<file path="src/rtl/trap_seq.sv">
// trap_seq: SPARC V8 integer-unit trap sequencer.
// Samples pending synchronous exceptions, Ticc software traps and (optionally)
// external interrupts while idle and picks the highest-priority one. It then
// walks a fixed sequence: flush, TBR write plus PSR side effects, PC save,
// and vector hand-off to fetch over a valid/ready handshake.
// An enabled trap with ET=0 from an exception or Ticc drops into error mode.
// Build option: define TRAP_SEQ_INTR_EN to include interrupt qualification
// (tt 0x11-0x1F). Without it, irl/psr_pil are ignored and no interrupt logic exists.
module trap_seq (
   input  logic        Clk,
   input  logic        Clr,
   input  logic [6:0]  exc_req,
   input  logic        ticc_req,
   input  logic [6:0]  ticc_tn,
   input  logic [3:0]  irl,
   input  logic        psr_et,
   input  logic [3:0]  psr_pil,
   input  logic [31:0] tbr_q,
   input  logic        vec_ready,
   output logic [19:0] tbr_tba,
   output logic [7:0]  tbr_tt,
   output logic        tbr_we,
   output logic        et_clr,
   output logic        s_set,
   output logic        cwp_dec,
   output logic        save_pc,
   output logic        flush,
   output logic        vec_valid,
   output logic [31:0] trap_vec,
   output logic        busy,
   output logic        error_mode
);

   typedef enum logic [2:0] {
      ST_IDLE  = 3'd0,
      ST_TAKE  = 3'd1,
      ST_WRTBR = 3'd2,
      ST_SAVE  = 3'd3,
      ST_VEC   = 3'd4,
      ST_ERROR = 3'd5
   } state_t;

   state_t      state_q, state_d;
   logic [7:0]  tt_q, tt_d;
   logic        flush_q, flush_d;
   logic        wrtbr_q, wrtbr_d;
   logic        save_q, save_d;
   logic        vec_q, vec_d;
   logic        busy_q, busy_d;
   logic        err_q, err_d;

   logic        sync_req_s;
   logic        intr_req_s;
   logic        any_req_s;
   logic [7:0]  req_tt_s;

   // Trap type of the highest-priority pending synchronous exception.
   function automatic logic [7:0] exc_tt(input logic [6:0] e);
      logic [7:0] tt;
      if (e[0])      tt = 8'h01;
      else if (e[1]) tt = 8'h03;
      else if (e[2]) tt = 8'h02;
      else if (e[3]) tt = 8'h05;
      else if (e[4]) tt = 8'h06;
      else if (e[5]) tt = 8'h07;
      else if (e[6]) tt = 8'h2A;
      else           tt = 8'h00;
      return tt;
   endfunction

   // The low TBR nibble never reaches the vector; it is zero by construction.
   logic unused_tbr_s;
   assign unused_tbr_s = ^tbr_q[3:0];

`ifdef TRAP_SEQ_INTR_EN
   // Interrupt qualifies above PIL (level 15 is non-maskable) with traps enabled.
   always_comb begin
      intr_req_s = 1'b0;
      if (psr_et && (irl != 4'd0) && ((irl > psr_pil) || (irl == 4'd15))) begin
         intr_req_s = 1'b1;
      end else begin
         intr_req_s = 1'b0;
      end
   end
`else
   assign intr_req_s = 1'b0;
   logic unused_intr_s;
   assign unused_intr_s = ^{irl, psr_pil};
`endif

   // Priority selection: exceptions, then Ticc, then interrupts.
   always_comb begin
      sync_req_s = (|exc_req) | ticc_req;
      any_req_s  = sync_req_s | intr_req_s;
      req_tt_s   = 8'h00;
      if (|exc_req) begin
         req_tt_s = exc_tt(exc_req);
      end else if (ticc_req) begin
         req_tt_s = {1'b1, ticc_tn};
`ifdef TRAP_SEQ_INTR_EN
      end else if (intr_req_s) begin
         req_tt_s = {4'h1, irl};
`endif
      end else begin
         req_tt_s = 8'h00;
      end
   end

   // Next-state logic and registered-output decode of the next state.
   always_comb begin
      state_d = state_q;
      tt_d    = tt_q;
      case (state_q)
         ST_IDLE: begin
            if (psr_et && any_req_s) begin
               state_d = ST_TAKE;
               tt_d    = req_tt_s;
            end else if (!psr_et && sync_req_s) begin
               state_d = ST_ERROR;
            end else begin
               state_d = ST_IDLE;
            end
         end
         ST_TAKE:  state_d = ST_WRTBR;
         ST_WRTBR: state_d = ST_SAVE;
         ST_SAVE:  state_d = ST_VEC;
         ST_VEC: begin
            if (vec_ready) begin
               state_d = ST_IDLE;
            end else begin
               state_d = ST_VEC;
            end
         end
         ST_ERROR: state_d = ST_ERROR;
         default:  state_d = ST_IDLE;
      endcase
      flush_d = (state_d == ST_TAKE);
      wrtbr_d = (state_d == ST_WRTBR);
      save_d  = (state_d == ST_SAVE);
      vec_d   = (state_d == ST_VEC);
      busy_d  = (state_d != ST_IDLE);
      err_d   = (state_d == ST_ERROR);
   end

   // State, trap type and output registers; Clr abandons any sequence at once.
   always_ff @(posedge Clk or negedge Clr) begin
      if (!Clr) begin
         state_q <= ST_IDLE;
         tt_q    <= 8'h00;
         flush_q <= 1'b0;
         wrtbr_q <= 1'b0;
         save_q  <= 1'b0;
         vec_q   <= 1'b0;
         busy_q  <= 1'b0;
         err_q   <= 1'b0;
      end else begin
         state_q <= state_d;
         tt_q    <= tt_d;
         flush_q <= flush_d;
         wrtbr_q <= wrtbr_d;
         save_q  <= save_d;
         vec_q   <= vec_d;
         busy_q  <= busy_d;
         err_q   <= err_d;
      end
   end

   assign tbr_tba    = tbr_q[31:12];
   assign tbr_tt     = tt_q;
   assign tbr_we     = wrtbr_q;
   assign et_clr     = wrtbr_q;
   assign s_set      = wrtbr_q;
   assign cwp_dec    = wrtbr_q;
   assign save_pc    = save_q;
   assign flush      = flush_q;
   assign vec_valid  = vec_q;
   assign trap_vec   = vec_q ? {tbr_q[31:4], 4'b0000} : 32'h0000_0000;
   assign busy       = busy_q;
   assign error_mode = err_q;

endmodule

</file>
<file path="config.mk">
export PLATFORM = asap7
export DESIGN_NAME = trap_seq
export DESIGN_NICKNAME = d
export VERILOG_FILES = /design/src/rtl/trap_seq.sv
export SDC_FILE = /design/constraint.sdc
export NUM_CORES = 1
export LEC_CHECK = 0
export ABC_CLOCK_PERIOD_IN_PS = 360
export BUFFER_PORTS_ARGS = -buffer_cell BUFx2_ASAP7_75t_R
export CAP_MARGIN = 10
export CORE_MARGIN = 1
export CORE_UTILIZATION = 35
export CORNER = WC
export CTS_CLUSTER_DIAMETER = 40
export DETAILED_ROUTE_END_ITERATION = 10
export GPL_ROUTABILITY_DRIVEN = 0
export PLACE_DENSITY = 0.77
export SYNTH_ARGS = -nofsm -noshare
export SYNTH_HDL_FRONTEND = slang
export SYNTH_SLANG_ARGS = --single-unit
</file>
<file path="constraint.sdc">
# times in ps, capacitances in fF
create_clock -name Clk -period 360 [get_ports Clk]
set_clock_uncertainty 20 [all_clocks]
set_input_delay 108 -clock Clk [delete_from_list [all_inputs] [get_ports Clk]]
set_output_delay 108 -clock Clk [all_outputs]
set_load 5 [all_outputs]
</file>
== Word level (Yosys, flattened, before mapping) ==
Cells that the tools add are included.

* Bits in registers: 17
* Word-level logic and storage cells: 40

* Equal/unequal tests: 10
* Multiplexer cells: 14
* Bitwise logic cells: 1
* Reductions and logical operators: 7

{| class="wikitable"
|+ Operators with widths
! cell !! number
|-
| two-way mux 6 bit || 7
|-
| two-way mux 32 bit || 1
|-
| case mux 3 bit (6 select lines) || 1
|-
| two-way mux 8 bit || 2
|-
| equality test 3 x 2 -> 1 bit, second input constant || 4
|-
| equality test 3 bit, second input constant || 4
|-
| two-way mux 3 bit || 3
|-
| OR reduction 7 bit || 1
|-
| equality test 3 x 1 -> 1 bit, second input constant || 2
|-
| zero test 3 bit || 1
|-
| nonzero test 3 bit || 1
|-
| logical AND 1 bit || 2
|-
| AND reduction 2 bit || 1
|-
| zero test 1 bit || 1
|-
| OR 1 bit || 1
|}

== Longest topological paths before layout ==
Gate-level depths: netlist (run 1).

* Word-level depth: 8
* Gate-level depth with buffers: 6
* Gate-level depth less buffers: 5

== Worst setup path after synthesis (run 1) ==
Ideal clock, no wire load.

* Path type: input-to-reg
* Start point: input exc_req[1]
* End point: register tt_q[3] (netlist: tbr_tt[3])
* Data arrival time: 335.9 ps
* Data required time: 302.4 ps
* Path slack: -33.5 ps
* Cell stages on the path: 4
* Buffers on the path: 0
* Cell sequence: OR4x1 OR5x1 OA211x2 AOI21x1

* Cells in the longest elaborated chain, start to end: 4

{| class="wikitable"
|+ Ends and longest elaborated chain
! what !! RTL line !! text
|-
| start, declared || 12 || <nowiki>input logic [6:0] exc_req,</nowiki>
|-
| OR reduction 7 bit || 93, 96 ||
|-
| OR 1 bit || 93 || <nowiki>sync_req_s = (|exc_req) | ticc_req;</nowiki>
|-
| logical AND 1 bit || 115 || <nowiki>if (psr_et && any_req_s) begin</nowiki>
|-
| AND reduction 2 bit (no source line) || -- ||
|-
| end signal, assigned || 158 || <nowiki>tt_q <= tt_d;</nowiki>
|-
| end, declared || 44 || <nowiki>logic [7:0] tt_q, tt_d;</nowiki>
|}

Several ways; a longest one is shown, not always the timed one.
A chain may end at the register's enable or synchronous reset.

== Final worst setup path (run 1) ==
* Start point: register vec_q (netlist: vec_valid)
* End point: output trap_vec[12]

* Cells in the longest elaborated chain, start to end: 1

{| class="wikitable"
|+ Ends and longest elaborated chain
! what !! RTL line !! text
|-
| start, declared || 48 || <nowiki>logic vec_q, vec_d;</nowiki>
|-
| start signal, assigned || 162 || <nowiki>vec_q <= vec_d;</nowiki>
|-
| two-way mux 32 bit || 177 || <nowiki>assign trap_vec = vec_q ? {tbr_q[31:4], 4'b0000} : 32'h0000_0000;</nowiki>
|-
| end, declared || 29 || <nowiki>output logic [31:0] trap_vec,</nowiki>
|}

No other way between the ends.

==> impl_results.md, run 1 <==
- Final critical-path setup slack: -61.5 ps
- FF+latch count, synth: 17
- Die ar.: 82.9 um2
- Share of layout cells above drive strength 1: 65.6%
- Setup CP Type: reg2out
- Warnings, synthesis: 1
- R2r startpoint: state_q[1]
- Via-per-instance ratio: 5.08
- DR WL M4: 74 um
- Worst skew pair latency: 65 ps
- CP Capture Point: trap_vec[12]
- Detail Route M3 WL: 209 um
- Ys flop type: DFFASRHQNx1_ASAP7_75t_R
- Wire per inst: 1.40 um
- Cell count after synthesis: 157
- Maximum clock frequency: 2370 MHz
- Ant diodes: 0
- Worst supply voltage drop on vdd: 2180 uV
- Setup crit start: vec_valid
- Row Count: 26
- CTS buffer count: 3
- Filler instances: 273
- Vias in the first global route: 1702
- Number of nets in the finished design: 351
- Area of all placed cells without fillers: 31.4 um2
- Max-slew violation count: 0
- Top library cells by usage in the layout, fill and taps aside: BUFx2_ASAP7_75t_R, BUFx6f_ASAP7_75t_R, AND2x2_ASAP7_75t_R
- Number of detailed-routing iterations run before antenna repair: 3
- Core area: 49.7 um2
- Via count: 1744
- Number of routed nets with antenna violations: 0
- Violation count after the first detailed-routing iteration: 10
- Most frequent standard cell in the layout excluding fill and tap cells: BUFx2_ASAP7_75t_R
- Endpoint class of the critical path: primary output
- Hold crit path type: in2async
- Startpoint type of the worst setup path: flip-flop
- Post-CTS Hold Buffers: 0
- R2r worst-path depth: 6
- Grt total ovfl: 0
- Cell total after placement: 332
- Worst reg2reg endpoint: tbr_tt[4]
- M2 wire length: 161 um
- Number of remaining DRC errors: 0
- Unrepaired setup endpoints after global routing: yes
- Ordered cell list for the critical path: INVx2, BUFx6f, AND2x2, BUFx3
- Average cell area after synthesis: 0.113 um2
- Library cell contributing the largest single delay on the critical path: DFFASRHQNx1_ASAP7_75t_R
- Worst slew pin tran: 111 ps
- Post-route non-filler standard cell count: 343
- Setup-violating endpoint count in the final report: 33
- # clock sinks: 17
- Top layer used by detailed routing: M5
- Share of the cycle needed by the critical path after routing: 117%
- Floorplan die width: 9.11 um
- Worst hold margin: 27.0 ps
- Post-Place Cell Area: 27.8 um2
- Crit-path max FO: 8
- Clock tree buffer depth: 2
- Starting utilization of the core area: 35.6%
- Detailed-route wire length: 480 um
- Required @ worst endpoint: 232 ps
- PortBufs: 111
- Global-route usage over all layers: 6.90%
- DIE HEIGHT: 9.11 um
- Stage delay of the slowest cell on the critical path: 101 ps
- Area growth, synth to finish: 77.7%
- Worst relative slew slack: 65.2%
- Power per cell area: 12200 mW/mm2
- Half-perimeter wire length of the detailed placement result: 403 um
- FFs w/ async S/R, synth: 100%
- CTS H-tree depth: 1
- Time the final worst path needs with I/O delays and setup: 421 ps
- Max-Cap Viols: 0
- Setup slack of the worst register-to-register path: 23 ps
- Failing checks: setup timing
- Register area: 6.44 um2
- Clock slew at the register clock pins of the worst setup and hold paths: 47 ps
- Static Leakage: 494 nW
- Root buffer cell: BUFx2_ASAP7_75t_R
- Post-synthesis instance area: 17.7 um2
- Share of the yosys chip area belonging to registers: 36.5%
- Wire length of the first global-routing pass: 730 um
- Status: finished with violations
- Synth cell types: 27
- Total I/O pin count: 128
- Arrival time of data at the critical path endpoint: 293 ps
- TritonCTS clock tree: done
- Maximum number of pins on one net before global-route repair: 18
- Number of hold violations in the final report: 0
- Multi-input gate area in the final layout: 7.54 um2
==> logic make-up (layout without fill, tap and decap cells) <==
| family | count (synthesis) | in the layout | synth area share [%] |
|---|---|---|---|
| AOI/OAI and AO/OA | 23 | 23 | 13.9 |
| and+or+nand+nor | 54 | 54 | 27.6 |
| other | 2 | 21 | 0.495 |
| buffers and inverters | 60 | 175 | 20.7 |
| DFF | 17 | 17 | 36.5 |
| xor gates and xnor gates | 1 | 1 | 0.908 |
==> worst max-delay path: cells and delay by family, from the launching register on <==
kind	cells	cell delay, ps
buf+inv	3	97
flops	1	101
simple gates	1	29
==> state kept, by name, summed over array words and instances (netlist names) <==
register / cells
tbr_tt: 8
error_mode: 1
flush: 1
busy: 1
cwp_dec: 1
state_q: 3
save_pc: 1
vec_valid: 1
==> through the flow <==
stage	TNS (ps)	setup slack, ps	total power, mW	utilization [%]
2_1_floorplan	-44.8	-19.2	0.245	-
3_3_place_gp	-339	-55.9	0.301	56.0
3_5_place_dp	-351	-57.3	0.303	56.0
4_1_cts	-1746	-65.3	0.367	61.5
5_1_grt	-2184	-76.6	0.395	63.2
6_report	-1730	-61.5	0.382	63.2
==> synthesized netlist by cell type, types with 2 or more instances <==
cell type	number	share of area, %
AOI21x1_ASAP7_75t_R	3	2.0
OA211x2_ASAP7_75t_R	2	1.3
AO21x1_ASAP7_75t_R	8	4.0
NOR2x1_ASAP7_75t_R	5	2.5
DFFASRHQNx1_ASAP7_75t_R	17	36
INVx1_ASAP7_75t_R	25	6.2
OR4x1_ASAP7_75t_R	2	1.2
OR3x1_ASAP7_75t_R	3	1.5
AND2x2_ASAP7_75t_R	29	14
BUFx2_ASAP7_75t_R	34	14
NAND2x1_ASAP7_75t_R	3	1.5
OA21x2_ASAP7_75t_R	5	2.9
AND3x1_ASAP7_75t_R	7	3.5
==> where the power goes <==
group | internal [mW] | total [mW] | switching [mW]
Combinational | 0.137 | 0.279 | 0.141
Clock | 0.0158 | 0.0291 | 0.0133
Sequential | 0.0661 | 0.0739 | 0.00772
==> metal layers <==
layer,up-vias,global-route usage [%]
M5,0,3.49
M3,134,13.5
M7,-,0
M1,711,-
M2,855,13.7
M4,44,3.19
M6,0,0
==> final cells by class <==
type | count | share of cell area, %
tie cells | 21 | 2.92
well taps | 52 | 4.83
multi-input cells | 78 | 24.0
flip-flops and latches | 17 | 20.5
repair buffers | 145 | 42.5
inverters | 26 | 3.85
clock buffers | 4 | 1.35
==> how the worst min path moves through the flow <==
stage | startpoint | end | slack, ps
floorplan | Clr | busy | 60
global placement | tbr_tt[1] | tbr_tt[1] | 62
detailed placement | tbr_tt[1] | tbr_tt[1] | 63
CTS | Clr | tbr_tt[3] | 27
global route | Clr | state_q[2] | 25
finish | Clr | vec_valid | 27
==> repair_timing <==
action                                  in CTS  in global routing
gates cloned                                 1                  0
pin swaps                                    0                  0
resized for setup                           82                 31
setup buffers                                5                  1
endpoints found under the setup margin      39                 41
(Power assumes the default switching activity.)
==> inputs of run 2 (changes only) <==
Settings changed: TNS_END_PERCENT set to 50.
==> impl_results.md, run 2 (synthesis gave the netlist of run 1 again) <==
- Core area: 49.7 um2 (unchanged)
- Unrepaired setup endpoints after global routing: yes
- Cell total after placement: 331 (-0.30%)
- Max-Cap Viols: 0 (unchanged)
- Half-perimeter wire length of the detailed placement result: 410 um (+1.7%)
- Max-slew violation count: 0 (unchanged)
- Grt total ovfl: 0 (unchanged)
- Fraction of the core area covered by cells at the end of the flow: 62.6% (-0.62 points)
- Crit-path max FO: 10 (+2)
- Ant diodes: 0 (unchanged)
- Maximum number of pins on one net before global-route repair: 18 (unchanged)
- Max FFs per register: 8 (unchanged)
- Number of nets in the finished design: 344 (-2.0%)
- Post-CTS Hold Buffers: 0 (unchanged)
- Failing checks: setup timing
- Filler instances: 265 (-2.9%)
- Number of hold violations in the final report: 0 (unchanged)
- Floorplan die width: 9.11 um (unchanged)
- Endpoint class of the critical path: primary output
- Wire length of the first global-routing pass: 737 um (+0.96%)
- DR WL M4: 87 um (+18%)
- Clock slew at the register clock pins of the worst setup and hold paths: 47 ps (about the same)
- Via-per-instance ratio: 5.17 (+1.7%)
- Total I/O pin count: 128 (unchanged)
- Post-route non-filler standard cell count: 336 (-2.0%)
- Area growth, synth to finish: 76.0%
- Row Count: 26 (unchanged)
- Top library cells by usage in the layout, fill and taps aside: BUFx2_ASAP7_75t_R, BUFx6f_ASAP7_75t_R, INVx1_ASAP7_75t_R
- Required @ worst endpoint: 232 ps (about the same)
- CTS buffer count: 3 (unchanged)
- Global-route usage over all layers: 7.03% (+0.14 points)
- Power per cell area: 12000 mW/mm2 (-1.3%)
- Status: finished with violations
- Worst relative slew slack: 66.2% (+0.99 points)
- TritonCTS clock tree: done
- Detailed-route wire length: 489 um (+1.9%)
- Maximum clock frequency: 2380 MHz (+0.32%)
- Worst supply voltage drop on vdd: 2830 uV (+30%)
- Setup CP Type: reg2out
- CTS H-tree depth: 1 (unchanged)
- Violation count after the first detailed-routing iteration: 19 (+9)
- Area of all placed cells without fillers: 31.1 um2 (-0.97%)
- Time the final worst path needs with I/O delays and setup: 420 ps (-1.33 ps)
- Vias in the first global route: 1684 (-1.1%)
- Root buffer cell: BUFx2_ASAP7_75t_R
- Total negative setup slack: -1650 ps (+80.7 ps)
- Number of remaining DRC errors: 0 (unchanged)
- Worst slew pin tran: 108 ps (-3.17 ps)
- Starting utilization of the core area: 35.6% (unchanged)
- DIE HEIGHT: 9.11 um (unchanged)
- Clock tree buffer depth: 2 (unchanged)
- M2 wire length: 146 um (-9.3%)
- Share of the cycle needed by the critical path after routing: 117% (-0.37 points)
- Die ar.: 82.9 um2 (unchanged)
- Hold crit path type: in2async
- Static Leakage: 492 nW (-0.43%)
- Final critical-path setup slack: -60.2 ps (+1.33 ps)
- Arrival time of data at the critical path endpoint: 292 ps (about the same)
- Wire per inst: 1.46 um (+4.0%)
- Share of layout cells above drive strength 1: 64.8% (-0.85 points)
- Startpoint type of the worst setup path: flip-flop
- Top layer used by detailed routing: M5
- Setup-violating endpoint count in the final report: 29 (-12%)
- Number of detailed-routing iterations run before antenna repair: 4 (+1)
- Most frequent standard cell in the layout excluding fill and tap cells: BUFx2_ASAP7_75t_R
- Setup Slack @ Placement: -58.2 ps (-0.933 ps)
- Post-Place Cell Area: 27.7 um2 (-0.31%)
- PortBufs: 111 (unchanged)
- Detail Route M3 WL: 213 um (+1.9%)
- Via count: 1738 (-0.34%)
- Worst hold margin: 25.7 ps (-1.26 ps)
- Final Total Pwr: 0.373 mW (-2.3%)
- Worst skew pair latency: 65 ps (about the same)
- # clock sinks: 17 (unchanged)
- Number of routed nets with antenna violations: 0 (unchanged)
-- run 2: cell types whose count changed in the layout (fill, tap and decap cells not counted), sizes merged --
cell | before | now
BUF | 149 | 142
-- run 2: layout make-up --
cell class	count	area, um2	area share [%]
tap	52	1.52	4.88
multi-input combinational	78	7.95	25.6
timing repair buffer	138	12.6	40.6
tie	21	0.919	2.95
inverter	26	1.21	3.89
clock buffer	4	0.423	1.36
sequential	17	6.44	20.7
-- run 2: routing by layer --
layer	global-route usage, %	up-vias
M7	0	-
M6	0	0
M5	4.24	0
M4	3.39	48
M3	13.1	149
M2	13.9	844
M1	-	697
-- run 2: critical path: stages (launching register included) --
cell,delay [ps]
DFFASRHQNx1_ASAP7_75t_R,100
INVx2_ASAP7_75t_R,28
BUFx6f_ASAP7_75t_R,35
AND2x2_ASAP7_75t_R,33
BUFx6f_ASAP7_75t_R,29
-- run 2: final timing paths --
path	from	to	slack (ps)	cells past startpoint
hold / removal	Clr	vec_valid	26	1
setup reg to reg	state_q[0]	tbr_tt[5]	20	5
min in group Clk	ticc_tn[1]	tbr_tt[1]	54	3
max in group asynchronous	Clr	tbr_tt[5]	261	1
setup / recovery	vec_valid	trap_vec[5]	-60	4
hold reg to reg	tbr_tt[1]	tbr_tt[1]	63	1
-- run 2: power by group --
group | switching, mW | internal (mW)
Sequential | 0.00921 | 0.0661
Combinational | 0.139 | 0.130
Clock | 0.0132 | 0.0158
Total | 0.161 | 0.212
-- run 2: repair_timing --
item                                    4_1_cts  5_1_grt
endpoints found under the setup margin       39       41
gates cloned                                  1        0
setup buffers                                 0        0
resized for setup                           105        7
==> inputs of run 3 (changes only) <==
Settings changed: TNS_END_PERCENT 50 to 20.
==> impl_results.md, run 3 (synthesis gave the netlist of run 1 again) <==
- Worst supply voltage drop on vdd: 2830 uV (-0.16%)
- CTS buffer count: 3 (unchanged)
- Arrival time of data at the critical path endpoint: 293 ps (about the same)
- Detailed-route wire length: 487 um (-0.41%)
- Clock slew at the register clock pins of the worst setup and hold paths: 47 ps (about the same)
- Setup crit start: vec_valid
- Total I/O pin count: 128 (unchanged)
- Count of buffers added by post-CTS timing repair for setup: 0 (unchanged)
- Required @ worst endpoint: 232 ps (about the same)
- Post-Place Cell Area: 27.7 um2 (unchanged)
- Vias in the first global route: 1679 (-0.30%)
- Time the final worst path needs with I/O delays and setup: 421 ps (+0.673 ps)
- TritonCTS clock tree: done
- Root buffer cell: BUFx2_ASAP7_75t_R
- Number of detailed-routing iterations run before antenna repair: 4 (unchanged)
- Library cell contributing the largest single delay on the critical path: DFFASRHQNx1_ASAP7_75t_R
- Post-route non-filler standard cell count: 336 (unchanged)
- Die ar.: 82.9 um2 (unchanged)
- Final Total Pwr: 0.372 mW (-0.36%)
- Worst relative slew slack: 66.2% (about the same)
- Share of layout cells above drive strength 1: 64.8% (unchanged)
- Global-route usage over all layers: 7.03% (unchanged)
- Endpoint class of the critical path: primary output
- Area of all placed cells without fillers: 31.0 um2 (-0.37%)
- Ant diodes: 0 (unchanged)
- Cell total after placement: 331 (unchanged)
- Post-CTS Hold Buffers: 0 (unchanged)
- Crit-path max FO: 10 (unchanged)
- Maximum clock frequency: 2380 MHz (-0.16%)
- Static Leakage: 488 nW (-0.79%)
- Clock tree buffer depth: 2 (unchanged)
- Row Count: 26 (unchanged)
- Setup-violating endpoint count in the final report: 29 (unchanged)
- Hold crit path type: in2async
- Number of routed nets with antenna violations: 0 (unchanged)
- Half-perimeter wire length of the detailed placement result: 410 um (unchanged)
- Via-per-instance ratio: 5.14 (-0.69%)
- Setup CP Type: reg2out
- Top library cells by usage in the layout, fill and taps aside: BUFx2_ASAP7_75t_R, BUFx6f_ASAP7_75t_R, INVx1_ASAP7_75t_R, AND2x2_ASAP7_75t_R
- Max FFs per register: 8 (unchanged)
- Startpoint type of the worst setup path: flip-flop
- Final critical-path setup slack: -60.8 ps (-0.673 ps)
- Most prevalent standard cell on the critical path: BUFx6f_ASAP7_75t_R
- Fraction of the core area covered by cells at the end of the flow: 62.4% (-0.23 points)
- Worst slew pin tran: 108 ps (-0.187 ps)
- Worst skew pair latency: 65 ps (about the same)
- Via count: 1726 (-0.69%)
- Grt total ovfl: 0 (unchanged)
- Number of hold violations in the final report: 0 (unchanged)
- PortBufs: 111 (unchanged)
- Status: finished with violations
- Power per cell area: 12000 mW/mm2 (about the same)
- Core area: 49.7 um2 (unchanged)
- Starting utilization of the core area: 35.6% (unchanged)
- Share of the cycle needed by the critical path after routing: 117% (+0.19 points)
- Number of remaining DRC errors: 0 (unchanged)
- Floorplan die width: 9.11 um (unchanged)
- Area growth, synth to finish: 75.3%
- Maximum number of pins on one net before global-route repair: 18 (unchanged)
- Violation count after the first detailed-routing iteration: 19 (unchanged)
- Most frequent standard cell in the layout excluding fill and tap cells: BUFx2_ASAP7_75t_R
- # clock sinks: 17 (unchanged)
- DIE HEIGHT: 9.11 um (unchanged)
- Unrepaired setup endpoints after global routing: yes
- R2r startpoint: state_q[0]
- Wire length of the first global-routing pass: 737 um (unchanged)
- Failing checks: setup timing
- Number of nets in the finished design: 344 (unchanged)
- Ordered cell list for the critical path: INVx2, BUFx6f, AND2x2, BUFx6f
- Max-Cap Viols: 0 (unchanged)
- CTS H-tree depth: 1 (unchanged)
- Wire per inst: 1.45 um (-0.41%)
- Max-slew violation count: 0 (unchanged)
- Stage delay of the slowest cell on the critical path: 100 ps (about the same)
run 3: cell count changes in the layout (fill, tap and decap cells not counted):
cell                previous run  this run
AND2x2_ASAP7_75t_R            21        23
AND2x4_ASAP7_75t_R             8         6
run 3: routing by layer:
metal  track usage (%)  vias to the layer above  wire length (um)
M7                   0                        -                 0
M6                   0                        0                 0
M5                4.24                        0                42
M4                3.39                       48                87
M3                13.1                      146               210
M2                13.9                      835               146
M1                   -                      697                 -
run 3: final cells by class:
| class | instances | area, um2 |
|---|---|---|
| fill | 261 | 18.7 |
| timing repair buffer | 138 | 12.6 |
| multi-input combinational | 78 | 7.83 |
| sequential | 17 | 6.44 |
| tap | 52 | 1.52 |
| inverter | 26 | 1.21 |
| tie | 21 | 0.919 |
| clock buffer | 4 | 0.423 |
run 3: repair_timing:
item | 4_1_cts | 5_1_grt
cloned | 1 | 0
setup endpoints to repair | 39 | 41
gates resized for setup | 105 | 5
run 3: worst max-delay path: cells and delay by family (launching register included):
kind,cells,cell delay (ps)
flip-flops,1,100
AND/OR/NAND/NOR,1,34
buffers and inverters,3,92
run 3: power breakdown:
part | internal (mW) | leakage, nW | switching [mW]
logic | 0.129 | 442 | 0.138
clock network | 0.0158 | 7.07 | 0.0132
registers | 0.0661 | 38.8 | 0.00921
total | 0.211 | 488 | 0.161
run 3: final timing paths:
path,endpoint,slack [ps],cells past startpoint
max reg2reg,tbr_tt[5],20,5
min reg2reg,tbr_tt[1],63,1
max,trap_vec[5],-61,4
min in group Clk,tbr_tt[1],54,3
max in group asynchronous,tbr_tt[5],261,1
min,vec_valid,26,1
run 3: through the flow:
stage | setup WS (ps) | TNS [ps] | hold WS, ps
after floorplan | -19.6 | -91.5 | 59.8
after global placement | -56.2 | -325 | 63.3
after detailed placement | -58.2 | -344 | 64.1
after CTS | -63.7 | -1697 | 27.4
after global routing | -72.1 | -2042 | 27.5
final | -60.8 | -1652 | 25.6
